This run uses the ASAP7 PDK with modified .lib files. The gates' delay, capacitance and power values were changed, so the results differ from those of the original ASAP7. The other PDK files (.lef, .gds, wire RC) are unchanged.

===== src/rtl/oam_dma_ctrl.sv =====
`default_nettype none
// ============================================================================
// oam_dma_ctrl : sprite DMA engine, halts the CPU and copies LEN bytes to OAM
// Rev 1.0
// ============================================================================
module oam_dma_ctrl #(
   parameter int                ADDR_W    = 16,
   parameter int                DATA_W    = 8,
   parameter int                LEN       = 256,
   parameter logic [ADDR_W-1:0] TRIG_ADDR = 16'h4014,
   parameter int                ALIGN     = 1,
   localparam int               IDX_W     = $clog2(LEN)
) (
   input  logic              clk,
   input  logic              reset,
   input  logic [ADDR_W-1:0] cpu_addr,
   input  logic [DATA_W-1:0] cpu_data_out,
   input  logic              cpu_we,
   output logic              cpu_rdy,
   output logic [ADDR_W-1:0] mem_addr,
   output logic              mem_rd,
   input  logic [DATA_W-1:0] mem_data_in,
   input  logic [IDX_W-1:0]  oam_base,
   output logic [IDX_W-1:0]  oam_addr,
   output logic [DATA_W-1:0] oam_data,
   output logic              oam_we,
   output logic              oam_dma,
   output logic              dma_done
);

   localparam int               SUM_W = (ADDR_W > DATA_W + IDX_W) ? ADDR_W : DATA_W + IDX_W;
   localparam logic [IDX_W-1:0] LAST  = IDX_W'(LEN - 1);

   typedef enum logic [2:0] {
      S_IDLE  = 3'd0,
      S_HALT  = 3'd1,
      S_ALIGN = 3'd2,
      S_READ  = 3'd3,
      S_WRITE = 3'd4
   } state_t;

   state_t            state;
   logic              cyc;
   logic [DATA_W-1:0] page;
   logic [IDX_W-1:0]  base;
   logic [IDX_W-1:0]  idx;
   logic [IDX_W-1:0]  idx_nxt;
   logic              trigger;

   assign trigger = cpu_we && (cpu_addr == TRIG_ADDR);
   assign idx_nxt = idx + IDX_W'(1);

   // Source address is page*LEN + idx, computed wide enough and then cut to ADDR_W.
   function automatic logic [ADDR_W-1:0] rd_addr(input logic [DATA_W-1:0] pg,
                                                 input logic [IDX_W-1:0]  ix);
      logic [SUM_W-1:0] full;
      full = SUM_W'({pg, {IDX_W{1'b0}}}) + SUM_W'(ix);
      return full[ADDR_W-1:0];
   endfunction

   // Memory answers one cycle after the read, so the data is live during WRITE.
   assign oam_data = (state == S_WRITE) ? mem_data_in : '0;

   always_ff @(posedge clk) begin
      if (reset) begin
         state    <= S_IDLE;
         cyc      <= 1'b0;
         page     <= '0;
         base     <= '0;
         idx      <= '0;
         cpu_rdy  <= 1'b1;
         mem_rd   <= 1'b0;
         mem_addr <= '0;
         oam_we   <= 1'b0;
         oam_addr <= '0;
         oam_dma  <= 1'b0;
         dma_done <= 1'b0;
      end else begin
         cyc      <= ~cyc;
         dma_done <= 1'b0;
         case (state)
            S_IDLE: begin
               if (trigger) begin
                  state   <= S_HALT;
                  page    <= cpu_data_out;
                  base    <= oam_base;
                  idx     <= '0;
                  cpu_rdy <= 1'b0;
                  oam_dma <= 1'b1;
               end
            end
            S_HALT: begin
               // With alignment, reads must land on even cycles: skip ahead only when next is even.
               if ((ALIGN == 0) || cyc) begin
                  state    <= S_READ;
                  mem_rd   <= 1'b1;
                  mem_addr <= rd_addr(page, idx);
               end else begin
                  state <= S_ALIGN;
               end
            end
            S_ALIGN: begin
               state    <= S_READ;
               mem_rd   <= 1'b1;
               mem_addr <= rd_addr(page, idx);
            end
            S_READ: begin
               state    <= S_WRITE;
               mem_rd   <= 1'b0;
               oam_we   <= 1'b1;
               oam_addr <= base + idx;
            end
            S_WRITE: begin
               oam_we <= 1'b0;
               if (idx == LAST) begin
                  state    <= S_IDLE;
                  cpu_rdy  <= 1'b1;
                  oam_dma  <= 1'b0;
                  dma_done <= 1'b1;
               end else begin
                  state    <= S_READ;
                  idx      <= idx_nxt;
                  mem_rd   <= 1'b1;
                  mem_addr <= rd_addr(page, idx_nxt);
               end
            end
            default: state <= S_IDLE;
         endcase
      end
   end

endmodule
`default_nettype wire


===== config.mk =====
export PLATFORM = asap7
export DESIGN_NAME = oam_dma_ctrl
export DESIGN_NICKNAME = d
export VERILOG_FILES = /design/src/rtl/oam_dma_ctrl.sv
export SDC_FILE = /design/constraint.sdc
export NUM_CORES = 1
export LEC_CHECK = 0
export BC_NLDM_LIB_FILES = /design/modified/asap7sc7p5t_AO_RVT_FF_nldm_211120.lib /design/modified/asap7sc7p5t_INVBUF_RVT_FF_nldm_220122.lib /design/modified/asap7sc7p5t_OA_RVT_FF_nldm_211120.lib /design/modified/asap7sc7p5t_SIMPLE_RVT_FF_nldm_211120.lib /design/modified/asap7sc7p5t_SEQ_RVT_FF_nldm_220123.lib
export BUFFER_PORTS_ARGS = -buffer_cell BUFx4_ASAP7_75t_R
export CAP_MARGIN = 40
export CORE_MARGIN = 1.5
export CORE_UTILIZATION = 32
export CORNER = BC
export CTS_CLUSTER_SIZE = 25
export DETAILED_ROUTE_END_ITERATION = 10
export PLACE_DENSITY = 0.61
export SYNTH_ARGS = -nofsm -noshare
export SYNTH_HDL_FRONTEND = slang
export SYNTH_SLANG_ARGS = --single-unit

===== constraint.sdc =====
# times in ps, capacitances in fF
create_clock -name clk -period 365 [get_ports clk]
set_clock_uncertainty 5 [all_clocks]
set_input_delay 73 -clock clk [delete_from_list [all_inputs] [get_ports clk]]
set_output_delay 73 -clock clk [all_outputs]
set_load 10 [all_outputs]

===== asap7_excerpts/config.mk =====
# From asap7/config.mk (excerpt)
# A value set with ?= is a default, which the design's own settings replace.
export DONT_USE_CELLS          = *x1p*_ASAP7* *xp*_ASAP7*
export DONT_USE_CELLS          += SDF* ICG*
export MIN_ROUTING_LAYER       ?= M2
export MIN_CLK_ROUTING_LAYER   ?= M4
export MAX_ROUTING_LAYER       ?= M7

===== asap7_excerpts/tech.lef =====
# From asap7/lef/asap7_tech_1x_201209.lef (excerpt)
LAYER M1
  TYPE ROUTING ;
  DIRECTION VERTICAL ;
  PITCH 0.036 ;
  WIDTH 0.018 ;
END M1
LAYER M2
  TYPE ROUTING ;
  DIRECTION HORIZONTAL ;
  WIDTH 0.018 ;
  PITCH 0.045 0.036 ;
END M2
LAYER M3
  TYPE ROUTING ;
  DIRECTION VERTICAL ;
  PITCH 0.036 ;
  WIDTH 0.018 ;
END M3
LAYER M4
  TYPE ROUTING ;
  DIRECTION HORIZONTAL ;
  PITCH 0.048 ;
  WIDTH 0.024 ;
END M4
LAYER M5
  TYPE ROUTING ;
  DIRECTION VERTICAL ;
  PITCH 0.048 ;
  WIDTH 0.024 ;
END M5
LAYER M6
  TYPE ROUTING ;
  DIRECTION HORIZONTAL ;
  PITCH 0.064 ;
  WIDTH 0.032 ;
END M6
LAYER M7
  TYPE ROUTING ;
  DIRECTION VERTICAL ;
  PITCH 0.064 ;
  WIDTH 0.032 ;
  TYPE ROUTING ;
  DIRECTION VERTICAL ;
END M7
# From asap7/lef/asap7sc7p5t_28_R_1x_220121a.lef (excerpt)
SITE asap7sc7p5t
  CLASS CORE ;
  SIZE 0.054 BY 0.270 ;
END asap7sc7p5t

===== asap7_excerpts/setRC.tcl =====
# From asap7/setRC.tcl (excerpt)
# Resistance in kohm and capacitance in fF, per um of wire. Final timing uses extracted values instead.
set_layer_rc -layer M2 -resistance 4.62311E-02 -capacitance 1.84542E-01
set_layer_rc -layer M3 -resistance 3.63251E-02 -capacitance 1.53955E-01
set_layer_rc -layer M4 -resistance 2.03083E-02 -capacitance 1.89434E-01
set_layer_rc -layer M5 -resistance 1.93005E-02 -capacitance 1.71593E-01
set_layer_rc -layer M6 -resistance 1.18619E-02 -capacitance 1.76146E-01
set_layer_rc -layer M7 -resistance 1.25311E-02 -capacitance 1.47030E-01
set_wire_rc -signal -resistance 3.23151E-02 -capacitance 1.73323E-01
set_wire_rc -clock -resistance 5.13971E-02 -capacitance 1.44549E-01

===== asap7_excerpts/modified/cells.lib =====
/* Modified .lib (not the original ASAP7 values) */
/* Excerpt of the modified library that the flow read. It holds, for a selection of cell families,
   the type with the most instances after synthesis (run 1). Some cells of the worst setup path
   after synthesis (run 1) are included. Delay tables are given for some arcs of that path, cut to
   the rows and columns near its slews and loads. Where several tables fit an arc's edges, the
   slowest sets its delay; tables that set no delay on this path are left out. The other tables are
   samples, cut to their first index points. All files have the units and conditions of the first.
   Other cells, attributes and tables are omitted. */
/* /design/modified/asap7sc7p5t_AO_RVT_FF_nldm_211120.lib (modified) */
library (asap7sc7p5t_AO_RVT_FF_nldm_211120) {
  delay_model : table_lookup;
  capacitive_load_unit (1,ff);
  leakage_power_unit : "1pW";
  time_unit : "1ps";
  voltage_unit : "1V";
  nom_voltage : 0.77;
  lu_table_template (delay_template_7x7_x1) {
    variable_1 : input_net_transition;
    variable_2 : total_output_net_capacitance;
  }
  cell (AO21x1_ASAP7_75t_R) {
    area : 0.08748;
    leakage_power () {
      value : 219.8;
    }
    pin (Y) {
      direction : output;
      function : "(A1 * A2) + (B)";
      max_capacitance : 46.08;
    }
    pin (A1) {
      direction : input;
      capacitance : 0.75021;
    }
    pin (A2) {
      direction : input;
      capacitance : 0.767349;
    }
    pin (B) {
      direction : input;
      capacitance : 0.7677;
    }
  }
  cell (AO221x1_ASAP7_75t_R) {
    area : 0.1458;
    pin (Y) {
      direction : output;
      function : "(A1 * A2) + (B1 * B2) + (C)";
      max_capacitance : 46.08;
      timing () {
        related_pin : "B2";
        timing_sense : positive_unate;
        timing_type : combinational;
        when : "(A1 * !A2 * B1 * !C)";
        cell_rise (delay_template_7x7_x1) {
          index_1 ("5, 10, 20");
          index_2 ("1.44, 2.88");
          values ( \
            "20.5466, 25.2736", \
            "21.4727, 26.1987", \
            "23.3174, 28.0805" \
          );
        }
      }
    }
    pin (A1) {
      direction : input;
      capacitance : 0.634522;
    }
    pin (A2) {
      direction : input;
      capacitance : 0.593157;
    }
    pin (B1) {
      direction : input;
      capacitance : 0.690226;
    }
    pin (B2) {
      direction : input;
      capacitance : 0.650479;
    }
    pin (C) {
      direction : input;
      capacitance : 0.646639;
    }
  }
}
/* /design/modified/asap7sc7p5t_INVBUF_RVT_FF_nldm_220122.lib (modified) */
library (asap7sc7p5t_INVBUF_RVT_FF_nldm_211120) {
  lu_table_template (delay_template_7x7_x1) {
    variable_1 : input_net_transition;
    variable_2 : total_output_net_capacitance;
  }
  cell (BUFx2_ASAP7_75t_R) {
    area : 0.0729;
    leakage_power () {
      value : 159.171;
    }
    pin (Y) {
      direction : output;
      function : "A";
      max_capacitance : 92.16;
    }
    pin (A) {
      direction : input;
      capacitance : 0.623205;
    }
  }
  cell (BUFx3_ASAP7_75t_R) {
    area : 0.08748;
    pin (Y) {
      direction : output;
      function : "A";
      max_capacitance : 92.16;
      timing () {
        related_pin : "A";
        timing_sense : positive_unate;
        timing_type : combinational;
        cell_fall (delay_template_7x7_x1) {
          index_1 ("10, 20, 40");
          index_2 ("2.88, 5.76, 11.52, 23.04");
          values ( \
            "16.0168, 18.8348, 23.8264, 33.2799", \
            "19.2206, 22.0438, 27.0487, 36.4946", \
            "24.1212, 27.0697, 32.1731, 41.6639" \
          );
        }
      }
    }
    pin (A) {
      direction : input;
      capacitance : 0.748994;
    }
  }
  cell (INVx1_ASAP7_75t_R) {
    area : 0.04374;
    leakage_power () {
      value : 57.7307;
    }
    pin (Y) {
      direction : output;
      function : "!A";
      max_capacitance : 46.08;
      timing () {
        related_pin : "A";
        timing_sense : negative_unate;
        timing_type : combinational;
        cell_rise (delay_template_7x7_x1) {
          index_1 ("5, 10, 20");
          index_2 ("0.72, 1.44");
          values ( \
            "8.44282, 11.6531", \
            "10.8454, 14.3868", \
            "14.2456, 18.9495" \
          );
        }
      }
    }
    pin (A) {
      direction : input;
      capacitance : 0.813622;
    }
  }
}
/* /design/modified/asap7sc7p5t_OA_RVT_FF_nldm_211120.lib (modified) */
library (asap7sc7p5t_OA_RVT_FF_nldm_211120) {
  lu_table_template (delay_template_7x7_x1) {
    variable_1 : input_net_transition;
    variable_2 : total_output_net_capacitance;
  }
  power_lut_template (power_template_7x7_x1) {
    variable_1 : input_transition_time;
    variable_2 : total_output_net_capacitance;
  }
  cell (OA211x2_ASAP7_75t_R) {
    area : 0.11664;
    leakage_power () {
      value : 184.582;
    }
    pin (Y) {
      direction : output;
      function : "(A1 * B * C) + (A2 * B * C)";
      max_capacitance : 92.16;
      timing () {
        related_pin : "A1";
        timing_sense : positive_unate;
        timing_type : combinational;
        cell_rise (delay_template_7x7_x1) {
          index_1 ("5, 10");
          index_2 ("1.44, 2.88, 5.76");
          values ( \
            "27.877, 32.0306, 38.8909", \
            "29.9213, 33.9372, 40.8305" \
          );
        }
      }
      internal_power () {
        related_pin : "C";
        when : "(!A1 * A2 * B)";
        rise_power (power_template_7x7_x1) {
          index_1 ("5, 10, 20");
          index_2 ("1.44, 2.88");
          values ( \
            "0.28057, 0.287905", \
            "0.277968, 0.285055", \
            "0.274739, 0.280726" \
          );
        }
      }
    }
    pin (A1) {
      direction : input;
      capacitance : 0.616929;
    }
    pin (A2) {
      direction : input;
      capacitance : 0.650278;
    }
    pin (B) {
      direction : input;
      capacitance : 0.498199;
    }
    pin (C) {
      direction : input;
      capacitance : 0.509878;
    }
  }
}
/* /design/modified/asap7sc7p5t_SIMPLE_RVT_FF_nldm_211120.lib (modified) */
library (asap7sc7p5t_SIMPLE_RVT_FF_nldm_250407) {
  lu_table_template (delay_template_7x7) {
    variable_1 : input_net_transition;
    variable_2 : total_output_net_capacitance;
  }
  power_lut_template (power_template_7x7) {
    variable_1 : input_transition_time;
    variable_2 : total_output_net_capacitance;
  }
  cell (AND3x1_ASAP7_75t_R) {
    area : 0.08748;
    cell_leakage_power : 159.271;
    leakage_power () {
      value : 159.271;
    }
    pin (Y) {
      direction : output;
      function : "(A * B * C)";
      max_capacitance : 46.08;
    }
    pin (A) {
      direction : input;
      capacitance : 0.810119;
    }
    pin (B) {
      direction : input;
      capacitance : 0.759434;
    }
    pin (C) {
      direction : input;
      capacitance : 0.800317;
    }
  }
  cell (AND4x1_ASAP7_75t_R) {
    area : 0.10206;
    pin (Y) {
      direction : output;
      function : "(A * B * C * D)";
      max_capacitance : 46.08;
      timing () {
        related_pin : "B";
        timing_sense : positive_unate;
        timing_type : combinational;
        cell_rise (delay_template_7x7) {
          index_1 ("10, 20, 40");
          index_2 ("0.72, 1.44, 2.88, 5.76");
          values ( \
            "40.1589, 45.6133, 54.7456, 70.6066", \
            "43.8798, 49.3224, 58.4554, 74.3137", \
            "49.7431, 55.3424, 64.6716, 80.8442" \
          );
        }
      }
    }
    pin (A) {
      direction : input;
      capacitance : 0.815412;
    }
    pin (B) {
      direction : input;
      capacitance : 0.761185;
    }
    pin (C) {
      direction : input;
      capacitance : 0.759018;
    }
    pin (D) {
      direction : input;
      capacitance : 0.781269;
    }
  }
  cell (FAx1_ASAP7_75t_R) {
    area : 0.20412;
    pin (CON) {
      direction : output;
      function : "(!A * !B) + (!A * !CI) + (!B * !CI)";
      max_capacitance : 46.08;
      timing () {
        related_pin : "CI";
        timing_sense : negative_unate;
        timing_type : combinational;
        when : "(!A * B)";
        cell_rise (delay_template_7x7) {
          index_1 ("5, 10, 20");
          index_2 ("1.44, 2.88");
          values ( \
            "32.8047, 47.1143", \
            "35.5462, 49.9586", \
            "41.3375, 55.7648" \
          );
        }
      }
    }
    pin (SN) {
      direction : output;
      function : "(A * B * !CI) + (A * !B * CI) + (!A * B * CI) + (!A * !B * !CI)";
      max_capacitance : 46.08;
    }
    pin (A) {
      direction : input;
      capacitance : 2.69713;
    }
    pin (B) {
      direction : input;
      capacitance : 2.95941;
    }
    pin (CI) {
      direction : input;
      capacitance : 2.1797;
    }
  }
  cell (MAJx2_ASAP7_75t_R) {
    area : 0.13122;
    cell_leakage_power : 189.308;
    leakage_power () {
      value : 189.308;
    }
    pin (Y) {
      direction : output;
      function : "(A * B) + (A * C) + (B * C)";
      max_capacitance : 92.16;
    }
    pin (A) {
      direction : input;
      capacitance : 0.871317;
    }
    pin (B) {
      direction : input;
      capacitance : 1.65092;
    }
    pin (C) {
      direction : input;
      capacitance : 1.42172;
    }
  }
  cell (NAND2x1_ASAP7_75t_R) {
    area : 0.08748;
    cell_leakage_power : 93.4692;
    leakage_power () {
      value : 93.4692;
    }
    pin (Y) {
      direction : output;
      function : "(!A) + (!B)";
      max_capacitance : 46.08;
      timing () {
        related_pin : "A";
        timing_sense : negative_unate;
        timing_type : combinational;
        cell_rise (delay_template_7x7) {
          index_1 ("5, 10");
          index_2 ("0.72, 1.44, 2.88");
          values ( \
            "9.77122, 12.2941, 17.1981", \
            "11.8364, 14.3743, 19.3118" \
          );
        }
      }
      internal_power () {
        related_pin : "B";
        rise_power (power_template_7x7) {
          index_1 ("5, 10");
          index_2 ("0.72, 1.44");
          values ( \
            "0.31338, 0.342626", \
            "0.285821, 0.311195" \
          );
        }
      }
    }
    pin (A) {
      direction : input;
      capacitance : 1.33794;
    }
    pin (B) {
      direction : input;
      capacitance : 1.33988;
    }
  }
  cell (NOR2x1_ASAP7_75t_R) {
    area : 0.08748;
    cell_leakage_power : 96.7918;
    leakage_power () {
      value : 96.7918;
    }
    pin (Y) {
      direction : output;
      function : "(!A * !B)";
      max_capacitance : 46.08;
    }
    pin (A) {
      direction : input;
      capacitance : 1.49253;
    }
    pin (B) {
      direction : input;
      capacitance : 1.51274;
    }
  }
  cell (NOR3x1_ASAP7_75t_R) {
    area : 0.16038;
    pin (Y) {
      direction : output;
      function : "(!A * !B * !C)";
      max_capacitance : 46.08;
      timing () {
        related_pin : "A";
        timing_sense : negative_unate;
        timing_type : combinational;
        cell_fall (delay_template_7x7) {
          index_1 ("20, 40, 80");
          index_2 ("0.72, 1.44");
          values ( \
            "17.5434, 21.9914", \
            "22.1116, 27.8439", \
            "28.428, 35.825" \
          );
        }
      }
    }
    pin (A) {
      direction : input;
      capacitance : 1.96627;
    }
    pin (B) {
      direction : input;
      capacitance : 1.91319;
    }
    pin (C) {
      direction : input;
      capacitance : 1.85936;
    }
  }
  cell (OR2x2_ASAP7_75t_R) {
    area : 0.08748;
    pin (Y) {
      direction : output;
      function : "(A) + (B)";
      max_capacitance : 92.16;
      timing () {
        related_pin : "A";
        timing_sense : positive_unate;
        timing_type : combinational;
        cell_fall (delay_template_7x7) {
          index_1 ("5, 10, 20");
          index_2 ("1.44, 2.88");
          values ( \
            "17.285, 19.8404", \
            "18.5183, 21.0716", \
            "20.8426, 23.397" \
          );
        }
      }
    }
    pin (A) {
      direction : input;
      capacitance : 0.643013;
    }
    pin (B) {
      direction : input;
      capacitance : 0.640687;
    }
  }
  cell (OR3x1_ASAP7_75t_R) {
    area : 0.08748;
    cell_leakage_power : 136.877;
    leakage_power () {
      value : 136.877;
    }
    pin (Y) {
      direction : output;
      function : "(A) + (B) + (C)";
      max_capacitance : 46.08;
    }
    pin (A) {
      direction : input;
      capacitance : 0.732138;
    }
    pin (B) {
      direction : input;
      capacitance : 0.686769;
    }
    pin (C) {
      direction : input;
      capacitance : 0.72382;
    }
  }
  cell (XNOR2x2_ASAP7_75t_R) {
    area : 0.16038;
    cell_leakage_power : 296.381;
    leakage_power () {
      value : 296.381;
    }
    pin (Y) {
      direction : output;
      function : "(A * B) + (!A * !B)";
      max_capacitance : 92.16;
      timing () {
        related_pin : "A";
        timing_sense : non_unate;
        timing_type : combinational;
        cell_rise (delay_template_7x7) {
          index_1 ("5, 10");
          index_2 ("1.44, 2.88, 5.76");
          values ( \
            "27.5779, 30.5936, 36.0078", \
            "29.1146, 32.1375, 37.5462" \
          );
        }
      }
    }
    pin (A) {
      direction : input;
      capacitance : 1.40691;
    }
    pin (B) {
      direction : input;
      capacitance : 1.31864;
    }
  }
}
/* /design/modified/asap7sc7p5t_SEQ_RVT_FF_nldm_220123.lib (modified) */
library (asap7sc7p5t_SEQ_RVT_FF_nldm_220123) {
  lu_table_template (delay_template_7x7) {
    variable_1 : input_net_transition;
    variable_2 : total_output_net_capacitance;
  }
  power_lut_template (passive_power_template_7x1) {
    variable_1 : input_transition_time;
  }
  cell (DFFHQNx1_ASAP7_75t_R) {
    area : 0.2916;
    leakage_power () {
      value : 375.238;
    }
    pin (QN) {
      direction : output;
      function : "IQN";
      max_capacitance : 46.08;
      timing () {
        related_pin : "CLK";
        timing_sense : non_unate;
        timing_type : rising_edge;
        cell_fall (delay_template_7x7) {
          index_1 ("5, 10, 20");
          index_2 ("1.44, 2.88");
          values ( \
            "61.915, 71.9083", \
            "64.5586, 74.5543", \
            "69.2573, 79.2425" \
          );
        }
      }
    }
    pin (CLK) {
      direction : input;
      capacitance : 0.574211;
      internal_power () {
        when : "(!D * !QN)";
        fall_power (passive_power_template_7x1) {
          index_1 ("5, 10, 20");
          values ( \
            "0.751836, 0.745767, 0.740366" \
          );
        }
      }
    }
    pin (D) {
      direction : input;
      capacitance : 0.683485;
    }
    ff (IQN,IQNN) {
      clocked_on : "CLK";
      next_state : "!D";
    }
  }
}

Results with the modified .lib:
# ---- Word level (Yosys, flattened, before mapping)
# Cells that the tools add are included.
dict set report op_classes {
  n_addsub 4
  eq_ne 10
  mux 22
  bitwise_logic 2
  reduce_logical 12
}
# operator n
set op_table {}
lappend op_table {{$pmux 16 s3} 1}
lappend op_table {{$add 16x8->16} 2}
lappend op_table {{$mux 16} 2}
lappend op_table {{$mux 8} 3}
lappend op_table {{$eq 16x15->1 const B} 1}
lappend op_table {{$pmux 8 s2} 1}
lappend op_table {{$pmux 3 s5} 1}
lappend op_table {{$reduce_and 3->1} 4}
lappend op_table {{$add 8x1->8 const B} 1}
lappend op_table {{$add 8x8->8} 1}
lappend op_table {{$eq 8x8->1 const B} 1}
lappend op_table {{$mux 1} 8}
lappend op_table {{$eq 3x2->1 const B} 2}
lappend op_table {{$ne 2x2->1 const B} 3}
lappend op_table {{$pmux 1 s2} 3}
lappend op_table {{$pmux 1 s4} 1}
lappend op_table {{$reduce_bool 2->1} 2}
lappend op_table {{$reduce_bool 4->1} 1}
lappend op_table {{$eq 3x1->1 const B} 1}
lappend op_table {{$eq 3x3->1 const B} 1}
lappend op_table {{$logic_not 3->1} 1}
lappend op_table {{$mux 3} 1}
lappend op_table {{$reduce_bool 3->1} 1}
lappend op_table {{$mux 2} 1}
lappend op_table {{other kinds (5)} 6}
dict set report totals {
  register_bits 57
  input_bits 43
  output_inout_bits 37
  wordCells 62
}

# ---- Logic depth before layout (Yosys ltp)
# Gate-level depths: netlist (run 1).
dict set report logic_depth {
  word_depth 4
  ltp_mapped 9
  ltp_nobuf 6
}

# ---- Worst setup path before layout (run 1)
# Ideal clock, no wire load.
dict set report synth_timing {
  kind {flip-flop to flip-flop}
  start {reg idx[0]}
  end {reg oam_addr[6]}
  setup_time_ps 22.0
  arrival_ps 309.4
  required_time_ps 338.0
  slack_ps 28.6
  stages_incl_launch_ff 8
  path_buffers 1
  synth_period_minus_slack_ps 336.4
  cell_sequence {DFFHQNx1 BUFx3 OR2x2 FAx1 MAJx2 AO221x1 AND4x1 NOR3x1}
}
dict set report synth_via {
  elab_chain_len 1
}
# item line
set synth_lines {}
lappend synth_lines {{start: declaration} 46} ;# logic [IDX_W-1:0] idx;
lappend synth_lines {{start signal: assignment} 122} ;# idx <= idx_nxt;
lappend synth_lines {{$add 8x8->8} 111} ;# oam_addr <= base + idx;
lappend synth_lines {{end signal: assignment} 111}
lappend synth_lines {{end: declaration} 24} ;# output logic [IDX_W-1:0] oam_addr,
# Every way passes these cells.
# A chain may end at the register's enable or synchronous reset.

# ---- Worst setup path after layout (run 1)
dict set report layout_timing {
  start {reg idx[1]}
  end {reg oam_addr[6]}
}
# The elaborated chain is that of the path after synthesis.

# ---- The excerpt's cells in the synthesized netlist (run 1)
# cell n area_um2
set synth_cells_by_type {}
lappend synth_cells_by_type {DFFHQNx1 57 16.621}
lappend synth_cells_by_type {INVx1 42 1.837}
lappend synth_cells_by_type {NAND2x1 41 3.587}
lappend synth_cells_by_type {OA211x2 39 4.549}
lappend synth_cells_by_type {OR3x1 17 1.487}
lappend synth_cells_by_type {BUFx2 17 1.239}
lappend synth_cells_by_type {AND3x1 15 1.312}
lappend synth_cells_by_type {XNOR2x2 10 1.604}
lappend synth_cells_by_type {AO21x1 9 0.787}
lappend synth_cells_by_type {NOR2x1 6 0.525}
lappend synth_cells_by_type {BUFx3 5 0.437}
lappend synth_cells_by_type {OR2x2 5 0.437}
lappend synth_cells_by_type {MAJx2 4 0.525}
lappend synth_cells_by_type {NOR3x1 2 0.321}
lappend synth_cells_by_type {FAx1 1 0.204}
lappend synth_cells_by_type {AO221x1 1 0.146}
lappend synth_cells_by_type {AND4x1 1 0.102}
lappend synth_cells_by_type {{other types (21)} 66 8.296}
lappend synth_cells_by_type {{all cells} 338 44.017}

# ---- Cell delays on the worst setup path before layout (run 1)
# Ideal clock, no wire load.
dict set report synth_launch {
  kind {flip-flop to flip-flop}
  launch_clk_at_ps 0.0
}
# cell pins edge_in_out in_slew_ps load_fF arc_delay_ps out_arrival_ps
set synth_arcs {}
lappend synth_arcs {DFFHQNx1 {CLK to QN} {rise to fall} 0.0 1.48 59.6 59.6}
lappend synth_arcs {BUFx3 {A to Y} {fall to fall} 30.4 9.30 27.8 87.3}
lappend synth_arcs {OR2x2 {A to Y} {fall to fall} 19.7 2.18 22.1 109.4}
lappend synth_arcs {FAx1 {CI to CON} {fall to rise} 11.6 2.74 49.5 158.9}
lappend synth_arcs {MAJx2 {C to Y} {rise to rise} 100.3 1.42 53.8 212.7}
lappend synth_arcs {AO221x1 {B2 to Y} {rise to rise} 19.6 1.86 24.6 237.3}
lappend synth_arcs {AND4x1 {B to Y} {rise to rise} 17.2 1.97 51.6 288.9}
lappend synth_arcs {NOR3x1 {A to Y} {rise to fall} 34.2 0.68 20.5 309.4}
dict set report synth_capture {
  arrival_ps 309.4
  required_time_ps 338.0
  slack_ps 28.6
}

Results with the modified .lib:
==> results of run 1 <==
## sequential cells by signal, indices dropped and copies added (netlist names)
signal	cells
state	3
mem_rd	1
page	8
oam_addr	8
oam_dma	1
cyc	1
cpu_rdy	1
base	8
dma_done	1
oam_we	1
mem_addr	16
idx	8
## layer usage
metal / vias to the layer above / routed length, µm
M1: 1289 / -
M2: 1647 / 415
M3: 163 / 389
M4: 27 / 107
M5: 0 / 14
M6: 0 / 0
M7: - / 0
## through the flow
step / area, µm² / instances / hold slack, ps
5_1_grt: 54.6 / 506 / 33.4
3_5_place_dp: 53.3 / 491 / 65.4
3_3_place_gp: 53.3 / 491 / 64.8
6_report: 54.6 / 506 / 34.4
2_1_floorplan: 44.0 / 338 / 61.8
4_1_cts: 54.6 / 506 / 32.9
## power by group
| part | internal [W] | total, W | switching [W] |
|---|---|---|---|
| sequential | 0.000269 | 0.000274 | 0.00000452 |
| combinational | 0.000141 | 0.000300 | 0.000159 |
| clock | 0.0000627 | 0.000163 | 0.000100 |
## kinds of logic after synthesis
kind of cell / Yosys count / share of synthesized area (%)
AO/OA/AOI/OAI: 71 / 18.8
XOR/XNOR: 16 / 5.83
adder cells (fa/ha/maj): 5 / 1.66
buffers and inverters: 73 / 11.2
flip-flops: 57 / 37.8
AND/OR/NAND/NOR: 116 / 24.8
## final timing paths
kind                                   from     endpoint  cells past startpoint
worst max-delay path                 idx[1]  oam_addr[6]                      5
worst min-delay path                  reset  mem_addr[0]                      2
worst max register to register       idx[1]  oam_addr[6]                      5
worst min register to register  mem_addr[7]  mem_addr[7]                      2
## cells in the mapped netlist
| library cell | n |
|---|---|
| DFFHQNx1 | 57 |
| INVx1 | 42 |
| NAND2x1 | 41 |
| OA211x2 | 39 |
| BUFx2 | 17 |
| OR3x1 | 17 |
| AND3x1 | 15 |
| AND2x2 | 13 |
| OA21x2 | 11 |
| XNOR2x2 | 10 |
| AO21x1 | 9 |
| NOR2x1 | 6 |
| XOR2x2 | 6 |
| BUFx3 | 5 |
| OR2x2 | 5 |
| OR5x1 | 5 |
| BUFx6f | 4 |
| MAJx2 | 4 |
| AND2x4 | 3 |
| AOI21x1 | 3 |
| AOI221x1 | 3 |
| OR4x1 | 3 |
| BUFx12f | 2 |
| BUFx4f | 2 |
| NOR3x1 | 2 |
| OAI21x1 | 2 |
| AND4x1 | 1 |
| AO221x1 | 1 |
| AO32x1 | 1 |
| AOI211x1 | 1 |
| FAx1 | 1 |
| INVx2 | 1 |
| NOR2x2 | 1 |
| OA222x2 | 1 |
| OR2x4 | 1 |
| OR2x6 | 1 |
| OR3x4 | 1 |
| OR4x2 | 1 |
## final cells by class
type | instances | area, µm² | share of cell area, %
Timing Repair Buffer | 99 | 9.87 | 18.1
Tap cell | 84 | 2.45 | 4.48
Clock buffer | 9 | 0.919 | 1.68
Inverter | 43 | 1.90 | 3.47
Clock inverter | 6 | 0.408 | 0.747
Sequential cell | 57 | 16.6 | 30.4
Multi-Input combinational cell | 208 | 22.5 | 41.1
==> metrics.md, run 1 <==
| Metric | Value |
|---|---|
| Status | complete, no violations |
| M2 track demand over resource in global routing | 12.4% |
| Total DRC errors in the routed layout | 0 |
| Worst path required time | 402 ps |
| Clock net sink count | 57 |
| Critical Path Max Stage Delay | 90 ps |
| Startpoint kind of the worst setup timing path | flip-flop |
| Wire length reported by the detailed router | 927 µm |
| Flip-flop and latch count after synthesis | 57 |
| Number of distinct library cell variants in the gate-level netlist after synthesis | 38 |
| Starting Density | 33.3% |
| Cell breakdown of the critical path | FAx1 > MAJx2 > AO221x1 > AND4x1 > NOR3x1 |
| Estimated wirelength of the detail-placed design | 714 µm |
| CTS Buf Count | 9 |
| Area of the die | 217 µm² |
| Delay-heaviest family, CP | adder cells |
| Worst VDD drop | 4540 µV |
| Time the final worst path needs with I/O delays and setup | 340 ps |
| Setup repair after global routing missed its margin | false |
| Static Leakage | 80.2 nW |
| Clock tree root buffer cell | BUFx4 |
| Max-cap viol count | 0 |
| Instance count of the mapped netlist | 338 |
| Peak Freq | 2940 MHz |
| Transition time of the tightest slew-check pin | 108 ps |
| Area growth from synthesis to layout | 24.1% |
| Clock latency at the later pin of the worst-skew pair | 48 ps |
| DR iter-0 viols | 69 |
| Grt M4 use | 3.58% |
| Global-route wire length before repair | 1.46 mm |
| Resized cells post-CTS | 0 |
| Number of hold buffers added after cts | 0 |
| NumNets Final | 462 |
| Detailed-router iteration count before antenna repair | 2 |
| Core area | 132 µm² |
| Fin worst setup slack | 25.0 ps |
| Worst setup EP type | flip-flop |
| Period utilization | 93.1% |
| Cell accounting for the most synthesized area | DFFHQNx1 |
| Leading cell type in the layout, fill and taps excluded | BUFx4 |
| Average via count per standard cell | 6.18 |
| Antenna-violating nets left | 0 |
| Reg2Reg Setup Slack | 25 ps |
| Crit Path Category | reg -> reg |
| CP max stage cell | DFFHQNx1 |
| Synth top area cells | DFFHQNx1 (38%), OA211x2 (10%), NAND2x1 (8.1%), INVx1 (4.2%), XNOR2x2 (3.6%) |
| Clock tree buffer depth | 2 |
| GRT overflow | 0 |
| IO buf count | 79 |
| Number of warnings reported in the yosys synthesis log | 1 |
| Via count of the first global-routing pass | 2978 |
| Ratio of total power to cell area | 13500 nW/µm² |
| Number of buffer and inverter instances along the worst setup path | 0 |
| FILL cells | 667 |
| Number of placement rows | 42 |
| Synthesized cell area | 44.0 µm² |
| Synth Net Count | 382 |
| Max transition margin | 66.4% |
| Largest net degree at the start of global routing | 31 |
| Die W | 14.7 µm |
| TritonCTS clock tree | done |
| Weighted congestion at the end of routability-driven global placement | 0.544 |
| Die Y | 14.7 µm |
| Data arrival time of the critical path | 377 ps |
| Final setup violation count | 0 |
| Class of the worst hold path | in -> reg |
| Clock Pin Slew Worst Setup and Hold Paths | 17 ps |
| Total Neg Setup Slack | 0 ps |
| Area fraction of the dominant cell type after synthesis | 37.8% |
| GRT Overall Usage | 5.32% |
| Final number of max-transition violations | 0 |
| Largest fanout on the critical path | 4 |
| Most frequent cells in the layout | BUFx4 (88), DFFHQNx1 (57), INVx1 (42) |
| Via count | 3126 |
| Post-synthesis average cell area | 0.130 µm² |
| Ratio of cells with drive above 1 in the final layout | 50.2% |
| Postcts setup bufs | 0 |
| Post-DR wirelength/cell | 1.83 µm |
| Overall power consumption | 0.000737 W |
| Post-place setup slack | 17.3 ps |
| Global routing M3 resource utilization | 9.25% |
| Portion of the post-synthesis area used by sequential elements | 37.8% |
| Number of failing hold endpoints at the final stage | 0 |
| Number of H-tree levels | 3 |
| Antenna diodes | 0 |
| IO Count | 80 |
| GRT Max-Usage Layer | M2 |
| Final standard cell utilization of the core | 41.3% |
Note: power is estimated with default switching activity, not from simulation.
==> run 2: changes to the inputs <==
--- a/config.mk
+++ b/config.mk
@@ -5,6 +5,7 @@
 export SDC_FILE = /design/constraint.sdc
 export NUM_CORES = 1
 export LEC_CHECK = 0
+export ABC_AREA = 1
 export BC_NLDM_LIB_FILES = /design/modified/asap7sc7p5t_AO_RVT_FF_nldm_211120.lib /design/modified/asap7sc7p5t_INVBUF_RVT_FF_nldm_220122.lib /design/modified/asap7sc7p5t_OA_RVT_FF_nldm_211120.lib /design/modified/asap7sc7p5t_SIMPLE_RVT_FF_nldm_211120.lib /design/modified/asap7sc7p5t_SEQ_RVT_FF_nldm_220123.lib
 export BUFFER_PORTS_ARGS = -buffer_cell BUFx4_ASAP7_75t_R
 export CAP_MARGIN = 40
@@ -13,7 +14,8 @@
 export CORNER = BC
 export CTS_CLUSTER_SIZE = 25
 export DETAILED_ROUTE_END_ITERATION = 10
-export PLACE_DENSITY = 0.61
+export PLACE_DENSITY = 0.6
+export RECOVER_POWER = 100
 export SYNTH_ARGS = -nofsm -noshare
 export SYNTH_HDL_FRONTEND = slang
 export SYNTH_SLANG_ARGS = --single-unit
Results with the modified .lib:
==> run 2 against run 1 <==
Against the previous run:
- die area up 6.6%
- clock power rose by 29%
- critical path type is now reg -> out
- via count is 7.3% higher
- sequential power up 5%
- highest routed layer unchanged
- cell count grew 17%
==> metrics.md, run 2 <==
| Metric | Value |
|---|---|
| Antenna-violating nets left | 0 |
| CTS Buf Count | 9 |
| Die W | 15.2 µm |
| Number of H-tree levels | 3 |
| Ratio of total power to cell area | 11500 nW/µm² |
| Final number of max-transition violations | 0 |
| Status | complete, no violations |
| Core area | 144 µm² |
| NumNets Final | 545 |
| Ratio of cells with drive above 1 in the final layout | 29.6% |
| Area fraction of the dominant cell type after synthesis | 34.9% |
| Weighted congestion at the end of routability-driven global placement | 0.524 |
| Clock tree root buffer cell | BUFx4 |
| Post-synthesis average cell area | 0.115 µm² |
| Setup repair after global routing missed its margin | false |
| Register share of total power | 42.4% |
| Length of routed wiring on M2 | 407 µm |
| Clock Pin Slew Worst Setup and Hold Paths | 18 ps |
| Capture instance of the worst register-to-register path | page[0] |
| Worst setup endpoint | oam_data[1] |
| GRT Overall Usage | 5.28% |
| Flip-flop and latch count after synthesis | 57 |
| Most frequent cells in the layout | INVx1 (89), NAND2x1 (69), AOI21x1 (61) |
| Starting Density | 33.0% |
| Area growth from synthesis to layout | 24.3% |
| Estimated wirelength of the detail-placed design | 770 µm |
| Cell breakdown of the critical path | NAND2x2 > NOR2x2 > BUFx6f > NAND2x1 > INVx1 > BUFx4 |
| Detailed-router iteration count before antenna repair | 2 |
| Largest register FFs | 16 |
| Final setup violation count | 0 |
| Transition time of the tightest slew-check pin | 132 ps |
| CP Launch Point | state[0] |
| M3 Wirelength | 415 µm |
| Internal power contribution | 0.000446 W |
| Number of hold buffers added after cts | 0 |
| Cell area after placement | 58.2 µm² |
| Max transition margin | 58.8% |
| Synthesized cell area | 47.7 µm² |
| Average via count per standard cell | 5.65 |
| Max-cap viol count | 0 |
| Leading cell type by number of instances after synthesis | INVx1 |
| TritonCTS clock tree | done |
| Period utilization | 95.9% |
| Fraction of power consumed by combinational cells | 26.7% |
| Clock latency at the later pin of the worst-skew pair | 49 ps |
| Cell accounting for the most synthesized area | DFFHQNx1 |
| Worst setup EP type | output pin |
| Largest Register | mem_addr |
| DR iter-0 viols | 43 |
| Summed area of non-filler cells in the final layout | 59.3 µm² |
| Clock net sink count | 57 |
| Time the final worst path needs with I/O delays and setup | 350 ps |
| Length of routed M4 wiring | 96 µm |
| Antenna diodes | 0 |
| Wire length reported by the detailed router | 954 µm |
| Reg2reg path depth | 8 |
| Number of distinct library cell variants in the gate-level netlist after synthesis | 27 |
| Number of buffer and inverter instances along the worst setup path | 3 |
| Peak Freq | 2860 MHz |
| Clk network pwr share | 30.9% |
| Portion of the post-synthesis area used by sequential elements | 34.9% |
| FILL cells | 763 |
| Worst path required time | 287 ps |
| Net switching power | 0.000233 W |
| Post-DR wirelength/cell | 1.61 µm |
| Static Leakage | 78.9 nW |
| IO buf count | 79 |
| Global-route wire length before repair | 1.57 mm |
| Share of flip-flops with an asynchronous set or reset | 0% |
| Die Y | 15.2 µm |
| Storage element area | 16.6 µm² |
| Crit Path Category | reg -> out |
| Most used flip-flop cell after synthesis | DFFHQNx1 |
| Area of the die | 231 µm² |
| Number of placement rows | 44 |
| Delay-heaviest family, CP | flip-flops |
| Leading cell type in the layout, fill and taps excluded | INVx1 |
| Number of warnings reported in the yosys synthesis log | 1 |
| Via count | 3355 |
| Most frequent cells after synthesis | INVx1 (88), NAND2x1 (69), AOI21x1 (61) |
| Sw frac | 34.3% |
| Largest net degree at the start of global routing | 33 |
| Via count of the first global-routing pass | 3363 |
| Clock tree buffer depth | 2 |
| Largest fanout on the critical path | 11 |
| Number of failing hold endpoints at the final stage | 0 |
| Synth top area cells | DFFHQNx1 (35%), AOI21x1 (15%), NAND2x1 (13%), INVx1 (8.1%), AO21x1 (6.4%) |
| Reg2Reg Setup Slack | 20 ps |
| Synth Net Count | 458 |
| Startpoint kind of the worst setup timing path | flip-flop |
| CP max stage cell | DFFHQNx1 |
| Area occupied by multi-input gates | 25.3 µm² |
| Total DRC errors in the routed layout | 0 |
| Instance count of the mapped netlist | 414 |
| RR Startpoint | state[0] |
| GRT overflow | 0 |
| Total Neg Setup Slack | 0 ps |
| Number of stages on the worst setup path | 6 |
| Critical Path Max Stage Delay | 81 ps |
| IO Count | 80 |
| Class of the worst hold path | in -> reg |
| Worst VDD drop | 2870 µV |
| Data arrival time of the critical path | 272 ps |
run 2: worst reg2reg max path: stages (launching register included):
cell	delay (ps)
DFFHQNx1	81
NAND2x2	29
BUFx2	23
INVx1	25
NAND2x1	27
OR4x1	25
BUFx2	67
NAND2x1	29
AOI21x1	12
run 2: cells by family (layout without fill, tap and decap cells):
family	Yosys count	in the layout	share of synthesized area, %
buffers and inverters	114	206	12.1
adders and majority gates	1	1	0.428
AOI/OAI and AO/OA	115	115	26.1
xor gates and xnor gates	7	7	2.35
DFF	57	57	34.9
and+or+nand+nor	120	120	24.2
run 2: cell type report:
| cell class | count | share of cell area, % |
|---|---|---|
| Clock buffer | 12 | 2.68 |
| Clock inverter | 4 | 0.443 |
| Inverter | 90 | 6.69 |
| Multi-Input combinational cell | 243 | 42.7 |
| Sequential cell | 57 | 28.0 |
| Tap cell | 88 | 4.33 |
| Timing Repair Buffer | 100 | 15.2 |
run 2: power by group through the flow:
stage                     clock [W]  sequential (W)  combinational [W]
after detailed placement          0        0.000299           0.000191
after CTS                  0.000213        0.000289           0.000194
after global routing       0.000220        0.000289           0.000189
after global placement            0        0.000298           0.000190
final                      0.000210        0.000288           0.000182
after floorplan                   0        0.000298           0.000138
run 2: repair_timing:
action / in CTS / in global routing
gates resized for setup: 0 / 3
setup buffers: 2 / 0
setup endpoints to repair: 8 / 8
pin swaps: 1 / 1
run 2: metrics by stage:
stage | worst slack [ps] | utilization (%) | cells | power [W] | hold slack [ps]
final | 15.1 | 41.1 | 594 | 0.000680 | 34.8
after global routing | 5.21 | 41.1 | 594 | 0.000698 | 32.1
after CTS | 6.82 | 41.7 | 594 | 0.000695 | 34.0
after detailed placement | 29.2 | 40.3 | 576 | 0.000489 | 56.0
after global placement | 33.3 | 40.3 | 576 | 0.000488 | 55.6
after floorplan | 3.31 | - | 414 | 0.000436 | 54.4
run 2: worst min path at each step:
stage                                from           end  cells past startpoint
after CTS                 cpu_data_out[3]       page[3]                      3
final                     cpu_data_out[3]       page[3]                      3
after global routing      cpu_data_out[2]       page[2]                      3
after global placement       mem_addr[10]  mem_addr[10]                      1
after detailed placement     mem_addr[14]  mem_addr[14]                      1
after floorplan              mem_addr[15]  mem_addr[15]                      1
run 2: routing by layer:
layer  up-vias  share of wire [%]  track usage [%]
M7           -                  0                0
M6           0                  0                0
M5           0                3.7             1.58
M4          36                 10             3.20
M3         146                 44             9.53
M2        1714                 43             11.6
M1        1459                  -                -
==> run 3: changes to the inputs <==
--- a/config.mk
+++ b/config.mk
@@ -14,6 +14,7 @@
 export CORNER = BC
 export CTS_CLUSTER_SIZE = 25
 export DETAILED_ROUTE_END_ITERATION = 10
+export GPL_TIMING_DRIVEN = 0
 export PLACE_DENSITY = 0.6
 export RECOVER_POWER = 100
 export SYNTH_ARGS = -nofsm -noshare
==> constraint.sdc (replaced) <==
# times in ps, capacitances in fF
create_clock -name clk -period 424 [get_ports clk]
set_clock_uncertainty 5 [all_clocks]
set_input_delay 84.8 -clock clk [delete_from_list [all_inputs] [get_ports clk]]
set_output_delay 84.8 -clock clk [all_outputs]
set_load 10 [all_outputs]
Results with the modified .lib:
==> run 3 against run 2 <==
Against the previous run:
- via count grew 1.1%
- wire length grew 2.8%
- sequential share of layout area about the same
- first-iteration DRC count is 12% higher
- largest power group unchanged
- cell count rose by 0.51%
- sequential cell count stayed put
- worst hold slack improved by 12 ps
- power shrank 10%
- worst setup slack better by 8.0 ps
- register-to-register slack improved by 3 ps
- non-clock buffer count is 3 higher
==> metrics.md, run 3 (same netlist as run 2, synthesis figures left out) <==
| Metric | Value |
|---|---|
| Period utilization | 94.6% |
| Starting Density | 33.0% |
| Clock tree buffer depth | 2 |
| Estimated wirelength of the detail-placed design | 816 µm |
| TritonCTS clock tree | done |
| Largest fanout on the critical path | 10 |
| CP Launch Point | state[1] |
| Clock tree root buffer cell | BUFx4 |
| Worst hold path startpoint | cpu_data_out[4] |
| Transition time of the tightest slew-check pin | 138 ps |
| Class of the worst hold path | in -> reg |
| Average via count per standard cell | 5.68 |
| Static Leakage | 77.9 nW |
| Total Neg Setup Slack | 0 ps |
| Leading cell type in the layout, fill and taps excluded | INVx1 |
| Reg2Reg Setup Slack | 23 ps |
| Startpoint kind of the worst setup timing path | flip-flop |
| Clock Pin Slew Worst Setup and Hold Paths | 17 ps |
| Weighted congestion at the end of routability-driven global placement | 0.515 |
| Max transition margin | 57.0% |
| Post-DR wirelength/cell | 1.64 µm |
| Via count of the first global-routing pass | 3408 |
| Global-route wire length before repair | 1.58 mm |
| Setup repair after global routing missed its margin | false |
| Ratio of total power to cell area | 10300 nW/µm² |
| Worst setup EP type | flip-flop |
| Worst path required time | 447 ps |
| Total DRC errors in the routed layout | 0 |
| Detailed-router iteration count before antenna repair | 3 |
| Antenna-violating nets left | 0 |
| Most frequent cells in the layout | INVx1 (90), NAND2x1 (69), BUFx2 (61), AOI21x1 (61), DFFHQNx1 (57) |
| Number of placement rows | 44 |
| Core area | 144 µm² |
| Number of H-tree levels | 3 |
| Via count | 3392 |
| Antenna diodes | 0 |
| Post-place setup slack | 44.1 ps |
| Crit Path Category | reg -> reg |
| Peak Freq | 2490 MHz |
| DR iter-0 viols | 48 |
| NumNets Final | 548 |
| Die Y | 15.2 µm |
| Die W | 15.2 µm |
| Area growth from synthesis to layout | 24.4% |
| Final setup violation count | 0 |
| Wire length reported by the detailed router | 981 µm |
| Time the final worst path needs with I/O delays and setup | 401 ps |
| IO buf count | 78 |
| Clock net sink count | 57 |
| Clock latency at the later pin of the worst-skew pair | 49 ps |
| Largest Register | mem_addr |
| Fin worst setup slack | 23.1 ps |
| Area of the die | 231 µm² |
| Data arrival time of the critical path | 424 ps |
| Number of failing hold endpoints at the final stage | 0 |
| Number of hold buffers added after cts | 0 |
| CTS Buf Count | 9 |
| Ratio of cells with drive above 1 in the final layout | 29.9% |
| GRT overflow | 0 |
| Largest register FFs | 16 |
| RR Startpoint | state[1] |
| Worst VDD drop | 2540 µV |
| IO Count | 80 |
| Final number of max-transition violations | 0 |
| Status | complete, no violations |
| Largest net degree at the start of global routing | 11 |
| Max-cap viol count | 0 |
| GRT Overall Usage | 5.39% |
run 3: cell types whose count changed in the layout (fill, tap and decap cells not counted), sizes merged:
cell / before / now
BUF: 112 / 116
INV: 94 / 93
run 3: cell type report:
class / instances / area (µm²)
sequential: 57 / 16.6
clock buffer: 13 / 1.98
clock inverter: 3 / 0.190
buffer: 24 / 1.78
timing repair buffer: 79 / 6.95
tap: 88 / 2.57
inverter: 90 / 3.94
multi-input combinational: 243 / 25.3
fill: 762 / 85.0
run 3: layer usage:
layer	vias to the layer above	wire length (µm)	global-route usage [%]
M1	1465	-	-
M2	1743	413	11.2
M3	139	441	10.2
M4	45	87	3.08
M5	0	40	1.91
M6	0	0	0
M7	-	0	0
run 3: worst paths after layout:
check	end	cells after the start
worst max-delay path	page[6]	9
worst max register to register	page[6]	9
worst min-delay path	page[4]	3
worst min register to register	mem_addr[10]	1
run 3: what timing repair did:
| item | in CTS | in global routing |
|---|---|---|
| gates resized for setup | 1 | 0 |
| endpoints found under the setup margin | 8 | 0 |
| setup buffers | 1 | 0 |
run 3: metrics by stage:
stage / utilization, % / cells / instance area (µm²) / hold slack, ps / total power, W
final: 41.1 / 597 / 59.3 / 46.5 / 0.000610
after floorplan: - / 414 / 47.7 / 54.4 / 0.000375
after global placement: 40.3 / 580 / 58.2 / 55.7 / 0.000421
after detailed placement: 40.3 / 580 / 58.2 / 56.1 / 0.000422
after global routing: 41.1 / 597 / 59.3 / 44.1 / 0.000625
after CTS: 41.9 / 597 / 60.5 / 45.2 / 0.000624
run 3: critical path, cell delays in order (launching register included):
cell and delay, ps:
DFFHQNx1 99, NAND2x2 28, INVx1 41, NAND2x1 23
OR4x1 31, BUFx3 19, INVx1 57, BUFx3 39
NAND2x1 15, AOI21x1 12
run 3: power by group:
| group | total, W | internal [W] | switching (W) | leakage (nW) |
|---|---|---|---|---|
| clock network | 0.000207 | 0.000119 | 0.0000874 | 3.37 |
| logic | 0.000154 | 0.0000536 | 0.000100 | 51.2 |
| registers | 0.000249 | 0.000236 | 0.0000128 | 23.3 |
| total | 0.000610 | 0.000409 | 0.000201 | 77.9 |
